$ cat src/rtl/cop_muldiv_unit.sv
// cop_muldiv_unit
// Multi-cycle multiply/divide coprocessor that owns the HI/LO register pair.
// Executes MULT, MULTU, MADD, MSUB, MSUBU, DIV and DIVU. Each one runs one
// shift-add or restoring-divide step per clock. The pipeline launches an
// operation with start/op and stalls while busy is high.
//
// Ports
//   clk       rising-edge clock
//   rst_n     asynchronous active-low reset
//   start     launch request, only looked at while idle
//   op        000 MULT, 001 MADD, 010 MSUBU, 011 DIV, 100 MULTU,
//             101 DIVU, 110 MSUB, 111 NOP
//   rs, rt    operand A (multiplicand/dividend), operand B (multiplier/divisor)
//   hi_we     MTHI write enable (idle only)
//   lo_we     MTLO write enable (idle only)
//   wdata     MTHI/MTLO data
//   busy      operation in flight
//   done      one-cycle pulse, hi/lo carry the new result in that cycle
//   div_zero  pulses with done when a divide had rt == 0
//   hi, lo    HI and LO registers
module cop_muldiv_unit #(
    parameter int WIDTH = 32
) (
    input  logic             clk,
    input  logic             rst_n,
    input  logic             start,
    input  logic [2:0]       op,
    input  logic [WIDTH-1:0] rs,
    input  logic [WIDTH-1:0] rt,
    input  logic             hi_we,
    input  logic             lo_we,
    input  logic [WIDTH-1:0] wdata,
    output logic             busy,
    output logic             done,
    output logic             div_zero,
    output logic [WIDTH-1:0] hi,
    output logic [WIDTH-1:0] lo
);

    localparam int DW = 2 * WIDTH;
    localparam int CW = $clog2(WIDTH);

    localparam logic [2:0] OP_MULT  = 3'b000;
    localparam logic [2:0] OP_MADD  = 3'b001;
    localparam logic [2:0] OP_MSUBU = 3'b010;
    localparam logic [2:0] OP_DIV   = 3'b011;
    localparam logic [2:0] OP_DIVU  = 3'b101;
    localparam logic [2:0] OP_MSUB  = 3'b110;
    localparam logic [2:0] OP_NOP   = 3'b111;

    typedef enum logic [1:0] {
        S_IDLE,
        S_RUN,
        S_FIN
    } state_t;

    state_t state, state_n;

    logic [2:0]       op_q;
    logic [WIDTH-1:0] opnd_q;
    logic [WIDTH-1:0] hi_w;
    logic [WIDTH-1:0] lo_w;
    logic             neg_q;
    logic             rem_neg_q;
    logic             dz_q;
    logic [CW-1:0]    cnt;

    // Decode of the operation being launched this cycle.
    logic             in_signed;
    logic             in_div;
    logic             rs_neg;
    logic             rt_neg;
    logic [WIDTH-1:0] rs_mag;
    logic [WIDTH-1:0] rt_mag;
    logic             start_ok;
    logic             is_div_q;
    logic             last_step;

    assign in_signed = (op == OP_MULT) || (op == OP_MADD) ||
                       (op == OP_MSUB) || (op == OP_DIV);
    assign in_div    = (op == OP_DIV) || (op == OP_DIVU);
    assign rs_neg    = in_signed & rs[WIDTH-1];
    assign rt_neg    = in_signed & rt[WIDTH-1];
    assign rs_mag    = rs_neg ? -rs : rs;
    assign rt_mag    = rt_neg ? -rt : rt;
    assign start_ok  = (state == S_IDLE) && start && (op != OP_NOP);
    assign is_div_q  = (op_q == OP_DIV) || (op_q == OP_DIVU);
    assign last_step = (cnt == CW'(WIDTH - 1));
    assign busy      = (state != S_IDLE);

    // One iteration of either algorithm. Multiply keeps the partial product in
    // {hi_w, lo_w} with the multiplier shifting out of lo_w. Divide keeps the
    // partial remainder in hi_w while quotient bits shift into lo_w.
    logic [WIDTH:0]   mul_sum;
    logic [WIDTH:0]   div_shift;
    logic             div_ge;
    logic [WIDTH-1:0] div_diff;

    assign mul_sum   = {1'b0, hi_w} + (lo_w[0] ? {1'b0, opnd_q} : '0);
    assign div_shift = {hi_w, lo_w[WIDTH-1]};
    assign div_ge    = (div_shift >= {1'b0, opnd_q});
    // The true difference is below 2^WIDTH whenever div_ge holds.
    assign div_diff  = div_shift[WIDTH-1:0] - opnd_q;

    // Sign fixup and accumulation. The remainder takes the sign of the dividend,
    // so a divide by zero naturally returns rs in HI.
    logic [DW-1:0]    prod;
    logic [DW-1:0]    p_fix;
    logic [WIDTH-1:0] quot;
    logic [WIDTH-1:0] rem;
    logic [DW-1:0]    res;

    assign prod  = {hi_w, lo_w};
    assign p_fix = neg_q ? -prod : prod;
    assign quot  = dz_q ? '1 : (neg_q ? -lo_w : lo_w);
    assign rem   = rem_neg_q ? -hi_w : hi_w;

    always_comb begin
        res = p_fix;
        case (op_q)
            OP_MADD:           res = {hi, lo} + p_fix;
            OP_MSUB, OP_MSUBU: res = {hi, lo} - p_fix;
            OP_DIV, OP_DIVU:   res = {rem, quot};
            default:           res = p_fix;
        endcase
    end

    always_ff @(posedge clk or negedge rst_n) begin
        if (!rst_n) begin
            state <= S_IDLE;
        end else begin
            state <= state_n;
        end
    end

    always_comb begin
        state_n = state;
        case (state)
            S_IDLE:  if (start_ok) state_n = S_RUN;
            S_RUN:   if (last_step) state_n = S_FIN;
            S_FIN:   state_n = S_IDLE;
            default: state_n = S_IDLE;
        endcase
    end

    always_ff @(posedge clk or negedge rst_n) begin
        if (!rst_n) begin
            op_q      <= '0;
            opnd_q    <= '0;
            hi_w      <= '0;
            lo_w      <= '0;
            neg_q     <= 1'b0;
            rem_neg_q <= 1'b0;
            dz_q      <= 1'b0;
            cnt       <= '0;
            hi        <= '0;
            lo        <= '0;
            done      <= 1'b0;
            div_zero  <= 1'b0;
        end else begin
            done     <= (state == S_FIN);
            div_zero <= (state == S_FIN) && dz_q;
            case (state)
                S_IDLE: begin
                    if (hi_we) hi <= wdata;
                    if (lo_we) lo <= wdata;
                    if (start_ok) begin
                        op_q      <= op;
                        opnd_q    <= in_div ? rt_mag : rs_mag;
                        hi_w      <= '0;
                        lo_w      <= in_div ? rs_mag : rt_mag;
                        neg_q     <= rs_neg ^ rt_neg;
                        rem_neg_q <= rs_neg;
                        dz_q      <= in_div && (rt == '0);
                        cnt       <= '0;
                    end
                end
                S_RUN: begin
                    cnt <= cnt + 1'b1;
                    if (is_div_q) begin
                        hi_w <= div_ge ? div_diff : div_shift[WIDTH-1:0];
                        lo_w <= {lo_w[WIDTH-2:0], div_ge};
                    end else begin
                        hi_w <= mul_sum[WIDTH:1];
                        lo_w <= {mul_sum[0], lo_w[WIDTH-1:1]};
                    end
                end
                S_FIN: begin
                    hi <= res[DW-1:WIDTH];
                    lo <= res[WIDTH-1:0];
                end
                default: ;
            endcase
        end
    end

endmodule

$ cat config.mk
export PLATFORM = asap7
export DESIGN_NAME = cop_muldiv_unit
export DESIGN_NICKNAME = d
export VERILOG_FILES = /design/src/rtl/cop_muldiv_unit.sv
export SDC_FILE = /design/constraint.sdc
export NUM_CORES = 1
export LEC_CHECK = 0
export ABC_AREA = 1
export BUFFER_PORTS_ARGS = -buffer_cell BUFx2_ASAP7_75t_R
export CAP_MARGIN = 20
export CORE_UTILIZATION = 60
export CORNER = WC
export CTS_BUF_LIST = BUFx4_ASAP7_75t_R BUFx8_ASAP7_75t_R
export DETAILED_ROUTE_END_ITERATION = 16
export GPL_TIMING_DRIVEN = 0
export HOLD_SLACK_MARGIN = 12.0
export PLACE_DENSITY = 0.87
export SYNTH_ARGS = -nofsm -noshare
export SYNTH_HDL_FRONTEND = slang
export SYNTH_SLANG_ARGS = --single-unit
$ cat constraint.sdc
# times in ps, capacitances in fF
create_clock -name clk -period 1160 [get_ports clk]
set_input_delay 232 -clock clk [delete_from_list [all_inputs] [get_ports clk]]
set_output_delay 232 -clock clk [all_outputs]
set_load 5 [all_outputs]
==> impl_metrics.sql, run 1 <==
INSERT INTO impl_metrics (metric_group, metric, value, unit) VALUES
('floorplanning', 'fp.coreArea', '781', 'um2'),
('clock_network', 'hold_buffers', '0', ''),
('floorplanning', 'fp.dieW', '30.1', 'um'),
('finish', 'antenna_cells', '0', ''),
('timing', 'min_clock_period_post_route', '1095', 'ps'),
('synth', 'synth_comb_area_leader', 'compound AO/OA/AOI/OAI gates', ''),
('clock_network', 'htree_num_levels', '4', ''),
('min_path', 'timing.hold.worst.class', 'register to register', ''),
('global_routing', 'track_usage', '18.9', '%'),
('drt', 'dr.first_iter.drc_count', '795', ''),
('finish', 'filler_cell_count', '4095', ''),
('setup_path', 'setup.worst_path.class', 'register to register', ''),
('drt', 'drt-vias-per-instance', '8.20', ''),
('timing', 'rsz0062_at_grt', 'no', ''),
('timing', 'finalSetupViolCount', '0', ''),
('global_routing', 'grt_overflow_total', '0', ''),
('run_status', 'status', 'finished, final reports clean', ''),
('synth', 'synth-compound-area-share', '38.1', '%'),
('synth', 'synth_fa_ha_area_share', '0.492', '%'),
('timing', 'share_of_the_clock_period_used_by_the_worst_path_after_layout', '94.4', '%'),
('setup_path', 'worstSetupEndpointType', 'register', ''),
('drt', 'wl_per_cell', '2.81', 'um'),
('finish', 'nNetsFinal', '4951', ''),
('finish', 'util_after_layout', '65.3', '%'),
('finish', 'final_layout_size_suffix_gt1_share', '22.6', '%'),
('clock_network', 'cts-buffers-inserted', '17', ''),
('finish', 'final_cells', '5113', ''),
('run', 'maxCapViolCount', '0', ''),
('timing', 'setup_total_negative_slack', '0', 'ps'),
('synth', 'ys_dominant_reg_cell', 'DFFASRHQNx1_ASAP7_75t_R', ''),
('global_routing', 'maximum_number_of_pins_on_one_net_before_global_route_repair', '65', ''),
('placement', 'numPlacedInstances', '5081', ''),
('setup_path', 'worstPathMaxFanout', '10', ''),
('synth', 'synth-warning-count', '1', ''),
('timing', 'fin_worst_skew', '11.0', 'ps'),
('floorplanning', 'core.rowCount', '103', ''),
('drt', 'dr_total_vias', '41900', ''),
('synth', 'post_synth_instance_area', '474', 'um2'),
('placement', 'numPortBuffers', '170', ''),
('timing', 'tightestPinTransition', '210', 'ps'),
('global_routing', 'grt_pass1_wl', '20.7', 'mm'),
('clock_network', 'post_cts_resize_count', '0', ''),
('clock_network', 'cts_tree', 'built', ''),
('clock_network', 'clkLatencyLatePin', '110', 'ps'),
('timing', 'hold_violations', '0', ''),
('synth', 'ys_seq_area_share', '14.0', '%'),
('synth', 'syn-mean-instance-area', '0.106', 'um2'),
('floorplanning', 'top_level_ports', '171', ''),
('floorplanning', 'die_y', '30.1', 'um'),
('clock_network', 'ctsRootBufferMaster', 'BUFx8_ASAP7_75t_R', ''),
('placement', 'detailed_place_hpwl', '12.3', 'mm'),
('synth', 'synth_simple_gate_area_share', '31.8', '%'),
('synth', 'synth_cell_type_count', '49', ''),
('synth', 'synth-seq-cells', '175', ''),
('placement', 'gp_congestion', '0.668', ''),
('synth', 'synth-async-reset-ratio', '100', '%'),
('clock_network', 'postCtsSetupBuffers', '0', ''),
('synth', 'synth_xor_xnor_area_share', '6.23', '%'),
('drt', 'antenna_left', '0', ''),
('clock_network', 'cts.path.max_buffers', '2', ''),
('setup_path', 'worst_setup_path_start_kind', 'register', ''),
('drt', 'drcViolationCount', '0', ''),
('timing', 'clock.fmax', '914', 'MHz'),
('setup_path', 'crit_arrival', '1166', 'ps'),
('setup_path', 'timing.critical_path.required', '1231', 'ps'),
('finish', 'area.growth.synth_to_final', '7.50', '%'),
('clock_network', 'clock_sink_count', '175', ''),
('global_routing', 'grt_pass1_vias', '36700', ''),
('clock_network', 'clk_pin_slew_worst_paths', '37', 'ps'),
('drt', 'drt_pre_antenna_iters', '8', ''),
('floorplanning', 'start_util', '60.7', '%'),
('drt', 'detailed_route_wire_length', '14.4', 'mm'),
('timing', 'maxSlewViolCount', '0', ''),
('floorplanning', 'fp.dieArea', '907', 'um2'),
('synth', 'post_synth_inst_count', '4477', ''),
('timing', 'holdWs', '87.7', 'ps'),
('timing', 'slew-limit-headroom', '34.5', '%');
-- flip-flops by register name, indices dropped and copies added (netlist names) --
signal and cells:
hi 32, hi_w 32, lo 32, lo_w 32, opnd_q 32, cnt 5, op_q 3, state 2
div_zero 1, done 1, dz_q 1, neg_q 1, rem_neg_q 1
-- cells by family after synthesis --
logic type      Yosys count
buf+inv                 848
compound gates         1628
other cells               1
flops                   175
simple gates           1626
fa+ha+maj                15
xor+xnor                184
-- synthesized netlist by cell type, drive strengths merged (28+ instances only) --
library cell / n / area, um2
AOI21: 450 / 52.5
BUF: 200 / 16.0
AO32: 32 / 3.73
INV: 648 / 28.8
OAI22: 37 / 5.39
NAND2: 609 / 54.6
OAI21: 493 / 57.5
DFFASRHQN: 175 / 66.3
AND2: 240 / 21.1
NOR2: 521 / 46.9
OA21: 136 / 13.9
AND3: 104 / 9.10
AOI22: 28 / 4.08
OR2: 32 / 2.80
NAND3: 45 / 7.61
OR3: 42 / 3.67
XNOR2: 62 / 9.94
AO21: 388 / 34.0
XOR2: 122 / 19.6
-- metrics by stage --
stage          cell area [um2]  setup WS (ps)
2_1_floorplan              482            238
3_3_place_gp               502            100
3_5_place_dp               503           90.5
4_1_cts                    510           77.8
5_1_grt                    510           30.3
6_report                   510           65.4
-- metal layers --
metal / track usage [%] / routed length [um] / up-vias
M1: - / - / 15200
M2: 39.8 / 3880 / 21900
M3: 37.7 / 6770 / 4214
M4: 7.40 / 2760 / 576
M5: 7.56 / 944 / 26
M6: 0 / 26 / 2
M7: 0 / 2 / -
-- layout make-up --
class | instances | area, um2 | share of cell area, %
Buffer | 200 | 16.0 | 3.13
Sequential cell | 175 | 66.3 | 13.0
Clock inverter | 15 | 4.07 | 0.798
Multi-Input combinational cell | 3453 | 363 | 71.2
Tie cell | 175 | 7.65 | 1.50
Clock buffer | 17 | 2.97 | 0.583
Tap cell | 258 | 7.52 | 1.48
Inverter | 648 | 28.8 | 5.64
Timing Repair Buffer | 172 | 13.4 | 2.62
-- path summary, 6_finish.rpt --
check / slack, ps / end / depth (start not counted) / from
worst max-delay path: 65 / hi_w[4]$_DFFE_PN0P_ / 22 / lo_w[31]$_DFFE_PN0P_
worst min-delay path: 88 / cnt[4]$_DFFE_PN0P_ / 1 / cnt[4]$_DFFE_PN0P_
worst max register to register: 65 / hi_w[4]$_DFFE_PN0P_ / 22 / lo_w[31]$_DFFE_PN0P_
worst min register to register: 88 / cnt[4]$_DFFE_PN0P_ / 1 / cnt[4]$_DFFE_PN0P_
max in group asynchronous: 803 / opnd_q[30]$_DFFE_PN0P_ / 3 / rst_n
min in group asynchronous: 121 / lo[15]$_DFFE_PN0P_ / 1 / rst_n
-- placed cells by master (no fill, tap or decap), types with 42 or more instances in the layout --
cell,synthesis,final
OA21x2_ASAP7_75t_R,136,136
XOR2x2_ASAP7_75t_R,119,119
OR3x1_ASAP7_75t_R,42,42
AND2x2_ASAP7_75t_R,239,239
TIEHIx1_ASAP7_75t_R,1,175
AOI21x1_ASAP7_75t_R,450,450
INVx1_ASAP7_75t_R,624,624
XNOR2x2_ASAP7_75t_R,62,62
NAND2x1_ASAP7_75t_R,586,586
AND3x1_ASAP7_75t_R,104,104
OAI21x1_ASAP7_75t_R,493,493
NAND3x1_ASAP7_75t_R,42,42
AO21x1_ASAP7_75t_R,387,387
BUFx2_ASAP7_75t_R,163,332
DFFASRHQNx1_ASAP7_75t_R,175,175
NOR2x1_ASAP7_75t_R,498,498
-- critical path, stage by stage, from the launching register on --
cell and delay (ps):
DFFASRHQNx1_ASAP7_75t_R 96, BUFx4f_ASAP7_75t_R 51, INVx1_ASAP7_75t_R 87, NOR2x1_ASAP7_75t_R 50, FAx1_ASAP7_75t_R 68, INVx1_ASAP7_75t_R 38
FAx1_ASAP7_75t_R 52, AND2x2_ASAP7_75t_R 47, OA21x2_ASAP7_75t_R 39, AOI21x1_ASAP7_75t_R 22, OAI21x1_ASAP7_75t_R 28, NAND2x1_ASAP7_75t_R 20
NAND2x1_ASAP7_75t_R 24, AND3x1_ASAP7_75t_R 60, OAI21x1_ASAP7_75t_R 29, AO21x1_ASAP7_75t_R 48, AOI21x1_ASAP7_75t_R 34, AOI21x1_ASAP7_75t_R 41
INVx1_ASAP7_75t_R 48, BUFx2_ASAP7_75t_R 78, OA21x2_ASAP7_75t_R 53, AOI21x1_ASAP7_75t_R 16, OAI22x1_ASAP7_75t_R 21
Power of run 1 is left out: the tool's default activity adds up to more than one toggle a clock period on the data nets, which glitch-free logic cannot reach.
==> run 2, diff against run 1 <==
Settings changed: BUFFER_PORTS_ARGS -buffer_cell BUFx2_ASAP7_75t_R to -buffer_cell BUFx4_ASAP7_75t_R, CELL_PAD_IN_SITES_DETAIL_PLACEMENT from default to 0, CELL_PAD_IN_SITES_GLOBAL_PLACEMENT from default to 2, CORE_UTILIZATION 60 to 40, PLACE_DENSITY 0.87 to 0.91.
==> run 2 against run 1 <==
First-iteration DRC count shrank 6.4%. Critical path type unchanged. Design area grew 1.0%. Worst setup slack gained 14 ps. Largest cell class unchanged.
==> impl_metrics.sql, run 2 (synthesized netlist as in run 1, its figures left out) <==
INSERT INTO impl_metrics (metric_group, metric, value, unit) VALUES
('timing', 'rsz0062_at_grt', 'no', ''),
('floorplanning', 'fp.coreArea', '1180', 'um2'),
('drt', 'dr_total_vias', '41400', ''),
('setup_path', 'timing.critical_path.required', '1231', 'ps'),
('drt', 'detailed_route_wire_length', '16.2', 'mm'),
('global_routing', 'maximum_number_of_pins_on_one_net_before_global_route_repair', '50', ''),
('setup_path', 'crit_arrival', '1151', 'ps'),
('setup_path', 'r2r-start', 'lo_w[31]$_DFFE_PN0P_', ''),
('drt', 'wl_per_cell', '3.14', 'um'),
('setup_path', 'worstRegToRegCells', '22', ''),
('global_routing', 'grt_pass1_vias', '35000', ''),
('timing', 'share_of_the_clock_period_used_by_the_worst_path_after_layout', '93.2', '%'),
('timing', 'hold_violations', '0', ''),
('global_routing', 'grt_overflow_total', '0', ''),
('min_path', 'timing.hold.worst.class', 'register to register', ''),
('drt', 'dr.first_iter.drc_count', '744', ''),
('drt', 'drcViolationCount', '0', ''),
('clock_network', 'clock_sink_count', '175', ''),
('timing', 'slew-limit-headroom', '36.9', '%'),
('finish', 'final_layout_size_suffix_gt1_share', '22.6', '%'),
('finish', 'layout.cells.most_common_list', 'INVx1_ASAP7_75t_R (624), NAND2x1_ASAP7_75t_R (586), NOR2x1_ASAP7_75t_R (498)', ''),
('timing', 'worst_slack', '79.1', 'ps'),
('finish', 'area.growth.synth_to_final', '8.59', '%'),
('setup_path', 'worstSetupEndpointType', 'register', ''),
('global_routing', 'track_usage', '14.5', '%'),
('timing', 'min_clock_period_post_route', '1081', 'ps'),
('min_path', 'hold-path-endpoint', 'cnt[4]$_DFFE_PN0P_', ''),
('timing', 'fin_worst_skew', '10.3', 'ps'),
('run_status', 'status', 'finished, final reports clean', ''),
('clock_network', 'cts_tree', 'built', ''),
('clock_network', 'htree_num_levels', '4', ''),
('floorplanning', 'fp.dieArea', '1330', 'um2'),
('setup_path', 'r2r_setup_slack', '79', 'ps'),
('finish', 'nNetsFinal', '4952', ''),
('min_path', 'number_of_cells_on_the_worst_hold_path', '1', ''),
('floorplanning', 'start_util', '40.2', '%'),
('drt', 'antenna_left', '0', ''),
('run', 'maxCapViolCount', '0', ''),
('drt', 'drt_pre_antenna_iters', '5', ''),
('floorplanning', 'core.rowCount', '127', ''),
('setup_path', 'worst_setup_path_start_kind', 'register', ''),
('clock_network', 'hold_buffers', '0', ''),
('placement', 'gp_congestion', '0.651', ''),
('timing', 'setup_total_negative_slack', '0', 'ps'),
('finish', 'layout.cells.most_common', 'INVx1_ASAP7_75t_R', ''),
('clock_network', 'ctsRootBufferMaster', 'BUFx8_ASAP7_75t_R', ''),
('placement', 'numPortBuffers', '170', ''),
('min_path', 'hold_path_startpoint', 'cnt[4]$_DFFE_PN0P_', ''),
('finish', 'antenna_cells', '0', ''),
('finish', 'util_after_layout', '43.7', '%'),
('clock_network', 'cts.path.max_buffers', '2', ''),
('timing', 'clock.fmax', '925', 'MHz'),
('clock_network', 'post_cts_resize_count', '0', ''),
('floorplanning', 'die_y', '36.4', 'um'),
('timing', 'finalSetupViolCount', '0', ''),
('setup_path', 'reg2reg_to', 'hi_w[28]$_DFFE_PN0P_', ''),
('clock_network', 'postCtsSetupBuffers', '0', ''),
('setup_path', 'worstPathMaxFanout', '10', ''),
('global_routing', 'grt_pass1_wl', '22.7', 'mm'),
('setup_path', 'setup.worst_path.class', 'register to register', ''),
('clock_network', 'clkLatencyLatePin', '108', 'ps'),
('placement', 'detailed_place_hpwl', '14.1', 'mm'),
('floorplanning', 'top_level_ports', '171', ''),
('timing', 'maxSlewViolCount', '0', ''),
('clock_network', 'cts-buffers-inserted', '17', ''),
('drt', 'drt-vias-per-instance', '8.01', ''),
('placement', 'detailedPlace.worstSlack', '93.7', 'ps'),
('timing', 'tightestPinTransition', '202', 'ps'),
('floorplanning', 'fp.dieW', '36.4', 'um'),
('clock_network', 'clk_pin_slew_worst_paths', '32', 'ps');
run 2: per-stage QoR:
stage / instance area (um2) / hold slack (ps) / instances
6_report: 515 / 87.9 / 5172
5_1_grt: 515 / 92.8 / 5172
4_1_cts: 515 / 88.2 / 5172
3_5_place_dp: 510 / 88.4 / 5142
3_3_place_gp: 508 / 86.8 / 5139
2_1_floorplan: 482 / 84.1 / 4651
run 2: worst max path at each step:
| stage | startpoint | end | slack, ps | cells after the start |
|---|---|---|---|---|
| after floorplan | lo_w[0]$_DFFE_PN0P_ | hi_w[23]$_DFFE_PN0P_ | 238 | 19 |
| after global placement | lo_w[31]$_DFFE_PN0P_ | hi_w[4]$_DFFE_PN0P_ | 100 | 22 |
| after detailed placement | lo_w[31]$_DFFE_PN0P_ | hi_w[4]$_DFFE_PN0P_ | 94 | 22 |
| after CTS | lo_w[31]$_DFFE_PN0P_ | hi_w[28]$_DFFE_PN0P_ | 90 | 22 |
| after global routing | lo_w[31]$_DFFE_PN0P_ | hi_w[28]$_DFFE_PN0P_ | 46 | 22 |
| final | lo_w[31]$_DFFE_PN0P_ | hi_w[28]$_DFFE_PN0P_ | 79 | 22 |
run 2: routing by layer:
| metal | global-route usage, % | routed length [um] | up-vias |
|---|---|---|---|
| M3 | 29.9 | 7930 | 2723 |
| M7 | 0.113 | 15 | - |
| M1 | - | - | 15200 |
| M5 | 2.79 | 448 | 8 |
| M6 | 0 | 3 | 4 |
| M2 | 34.3 | 5960 | 23200 |
| M4 | 3.38 | 1860 | 230 |
run 2: area by class of cell:
type	count	area [um2]
Timing Repair Buffer	173	18.7
Tap cell	318	9.27
Clock buffer	17	2.97
Fill cell	6681	665
Clock inverter	13	2.14
Buffer	200	16.0
Multi-Input combinational cell	3453	363
Sequential cell	175	66.3
Tie cell	175	7.65
Inverter	648	28.8
run 2: critical path: stages (launching register included):
cell	delay, ps
DFFASRHQNx1_ASAP7_75t_R	94
BUFx4f_ASAP7_75t_R	51
INVx1_ASAP7_75t_R	72
NOR2x1_ASAP7_75t_R	44
FAx1_ASAP7_75t_R	72
INVx1_ASAP7_75t_R	40
FAx1_ASAP7_75t_R	50
AND2x2_ASAP7_75t_R	47
OA21x2_ASAP7_75t_R	38
AOI21x1_ASAP7_75t_R	22
OAI21x1_ASAP7_75t_R	30
NAND2x1_ASAP7_75t_R	20
NAND2x1_ASAP7_75t_R	24
AND3x1_ASAP7_75t_R	59
OAI21x1_ASAP7_75t_R	28
AO21x1_ASAP7_75t_R	47
AOI21x1_ASAP7_75t_R	34
AOI21x1_ASAP7_75t_R	44
INVx1_ASAP7_75t_R	51
BUFx2_ASAP7_75t_R	80
OA21x2_ASAP7_75t_R	54
AOI22x1_ASAP7_75t_R	16
OAI21x1_ASAP7_75t_R	23
Power of run 2 is left out for the same reason.
==> run 3, diff against run 2 <==
Settings changed: CORE_UTILIZATION 40 to 36, PLACE_DENSITY 0.91 to 0.87, SKIP_CTS_REPAIR_TIMING from default to 1.
Clock period 1160 ps to 970 ps, I/O delays scaled along.
==> run 3 against run 2 <==
Die area rose by 10%. Count of clock-buffer cells in the layout rose by 1. Sequential cell count did not move. Fmax rose by 12%. Global-route usage fell by 1.2 points. Hold slack got worse by 12 ps. First-iteration DRC count fell by 4.0%. Worst setup slack got worse by 78 ps. Clock skew fell by 1.2 ps. Sequential share of layout area fell by 0.40 points. Critical path depth rose by 1.
==> impl_metrics.sql, run 3 (synthesized netlist as in run 1, its figures left out) <==
INSERT INTO impl_metrics (metric_group, metric, value, unit) VALUES
('run_status', 'status', 'finished, final reports clean', ''),
('drt', 'wl_per_cell', '3.15', 'um'),
('setup_path', 'r2r_setup_slack', '1', 'ps'),
('clock_network', 'htree_num_levels', '4', ''),
('drt', 'dr_wl_m3', '8.29', 'mm'),
('floorplanning', 'fp.dieW', '38.3', 'um'),
('finish', 'filler_cell_count', '7247', ''),
('min_path', 'timing.hold.worst.class', 'primary input to asynchronous set/reset pin', ''),
('timing', 'fin_worst_skew', '9.12', 'ps'),
('drt', 'sum_of_routed_wire_segments_on_m2', '6.26', 'mm'),
('clock_network', 'clkLatencyLatePin', '113', 'ps'),
('drt', 'antenna_left', '0', ''),
('drt', 'detailed_route_wire_length', '16.8', 'mm'),
('drt', 'dr.first_iter.drc_count', '714', ''),
('global_routing', 'maximum_number_of_pins_on_one_net_before_global_route_repair', '57', ''),
('floorplanning', 'fp.dieArea', '1470', 'um2'),
('drt', 'drt_pre_antenna_iters', '5', ''),
('placement', 'numPortBuffers', '170', ''),
('drt', 'dr_total_vias', '42400', ''),
('global_routing', 'grt_pass1_vias', '35000', ''),
('timing', 'worst_slack', '1.10', 'ps'),
('placement', 'gp_congestion', '0.657', ''),
('finish', 'final_std_cell_area_no_fill', '531', 'um2'),
('drt', 'detailroute.wirelength.m4', '1.73', 'mm'),
('setup_path', 'r2r-start', 'lo_w[0]$_DFFE_PN0P_', ''),
('drt', 'drt-vias-per-instance', '7.96', ''),
('finish', 'final_layout_size_suffix_gt1_share', '26.5', '%'),
('finish', 'multiInputGateArea', '368', 'um2'),
('setup_path', 'setup.worst_path.class', 'register to register', ''),
('timing', 'slew-limit-headroom', '44.3', '%'),
('global_routing', 'track_usage', '13.3', '%'),
('timing', 'hold_violations', '0', ''),
('timing', 'min_clock_period_post_route', '969', 'ps'),
('finish', 'area.sequential', '66.3', 'um2'),
('timing', 'rsz0062_at_grt', 'yes', ''),
('finish', 'nNetsFinal', '5078', ''),
('setup_path', 'crit_arrival', '1045', 'ps'),
('run', 'maxCapViolCount', '0', ''),
('setup_path', 'worstRegToRegCells', '23', ''),
('finish', 'layout.cells.most_common', 'INVx1_ASAP7_75t_R', ''),
('floorplanning', 'die_y', '38.3', 'um'),
('placement', 'placedInstanceArea', '510', 'um2'),
('finish', 'layout.cells.most_common_list', 'INVx1_ASAP7_75t_R (606), NAND2x1_ASAP7_75t_R (544), OAI21x1_ASAP7_75t_R (493)', ''),
('clock_network', 'cts-buffers-inserted', '17', ''),
('setup_path', 'worstPathMaxFanout', '7', ''),
('setup_path', 'timing.critical_path.required', '1046', 'ps'),
('clock_network', 'clock_sink_count', '175', ''),
('clock_network', 'clk_pin_slew_worst_paths', '36', 'ps'),
('clock_network', 'cts_tree', 'built', ''),
('setup_path', 'worstSetupEndpointType', 'register', ''),
('clock_network', 'ctsRootBufferMaster', 'BUFx8_ASAP7_75t_R', ''),
('timing', 'holdWs', '75.6', 'ps'),
('timing', 'maxSlewViolCount', '0', ''),
('floorplanning', 'core.rowCount', '134', ''),
('placement', 'detailedPlace.worstSlack', '-95.2', 'ps'),
('floorplanning', 'start_util', '36.2', '%'),
('global_routing', 'grt_pass1_wl', '23.1', 'mm'),
('finish', 'antenna_cells', '0', ''),
('floorplanning', 'fp.coreArea', '1310', 'um2'),
('setup_path', 'reg2reg_to', 'hi[29]$_DFFE_PN0P_', ''),
('timing', 'clock.fmax', '1030', 'MHz'),
('clock_network', 'cts.path.max_buffers', '2', ''),
('timing', 'share_of_the_clock_period_used_by_the_worst_path_after_layout', '99.9', '%'),
('drt', 'drcViolationCount', '0', ''),
('floorplanning', 'top_level_ports', '171', ''),
('timing', 'finalSetupViolCount', '0', ''),
('timing', 'tightestPinTransition', '178', 'ps'),
('setup_path', 'worst_setup_path_start_kind', 'register', ''),
('global_routing', 'grt_overflow_total', '0', ''),
('finish', 'area.growth.synth_to_final', '12.1', '%'),
('placement', 'detailed_place_hpwl', '14.5', 'mm');
[run 3: area by class of cell]
cell class	instances	area share [%]
multi-input combinational	3454	69.2
timing repair buffer	300	5.47
sequential	175	12.5
buffer	198	3.05
inverter	648	5.48
tie	175	1.44
tap	336	1.84
clock buffer	18	0.593
clock inverter	14	0.428
[run 3: worst max path at each step]
| stage | start | endpoint | slack (ps) | cells after the start |
|---|---|---|---|---|
| after floorplan | lo_w[0]$_DFFE_PN0P_ | hi_w[23]$_DFFE_PN0P_ | 48 | 19 |
| after global placement | lo_w[31]$_DFFE_PN0P_ | hi_w[4]$_DFFE_PN0P_ | -95 | 22 |
| after detailed placement | lo_w[31]$_DFFE_PN0P_ | hi_w[4]$_DFFE_PN0P_ | -95 | 22 |
| after CTS | lo_w[1]$_DFFE_PN0P_ | hi[31]$_DFFE_PN0P_ | -96 | 24 |
| after global routing | lo_w[0]$_DFFE_PN0P_ | hi[29]$_DFFE_PN0P_ | -28 | 23 |
| final | lo_w[0]$_DFFE_PN0P_ | hi[29]$_DFFE_PN0P_ | 1 | 23 |
[run 3: stage by stage]
| step | setup TNS [ps] | cells | util [%] |
|---|---|---|---|
| final | 0 | 5318 | 40.5 |
| after global routing | -348 | 5318 | 40.5 |
| after global placement | -3192 | 5157 | 38.8 |
| after CTS | -3809 | 5192 | 39.3 |
| after floorplan | 0 | 4651 | - |
| after detailed placement | -3423 | 5160 | 38.9 |
[run 3: worst max-delay path, cell delays in order (launching register included)]
cell and delay [ps]:
DFFASRHQNx1_ASAP7_75t_R 119, NAND2x2_ASAP7_75t_R 50, BUFx6f_ASAP7_75t_R 39, NOR2x2_ASAP7_75t_R 25, NAND2x2_ASAP7_75t_R 47, NOR2x2_ASAP7_75t_R 45
BUFx12f_ASAP7_75t_R 38, NAND3x2_ASAP7_75t_R 32, BUFx6f_ASAP7_75t_R 40, OAI21x1_ASAP7_75t_R 33, XOR2x2_ASAP7_75t_R 67, NAND2x1_ASAP7_75t_R 16
AOI21x1_ASAP7_75t_R 31, NOR2x1_ASAP7_75t_R 39, NAND2x1_ASAP7_75t_R 37, NOR2x1_ASAP7_75t_R 35, NAND2x1_ASAP7_75t_R 38, NOR2x1_ASAP7_75t_R 28
OAI21x1_ASAP7_75t_R 22, NAND2x2_ASAP7_75t_R 33, AND2x2_ASAP7_75t_R 43, OAI21x1_ASAP7_75t_R 19, AOI21x1_ASAP7_75t_R 21, OAI21x1_ASAP7_75t_R 21
[run 3: routing by layer]
layer	share of wire [%]	track usage, %
M5	2.9	2.79
M4	10	3.09
M2	37	31.3
M7	0.024	0
M3	49	27.4
M6	0.0060	0
Power of run 3 is left out for the same reason.
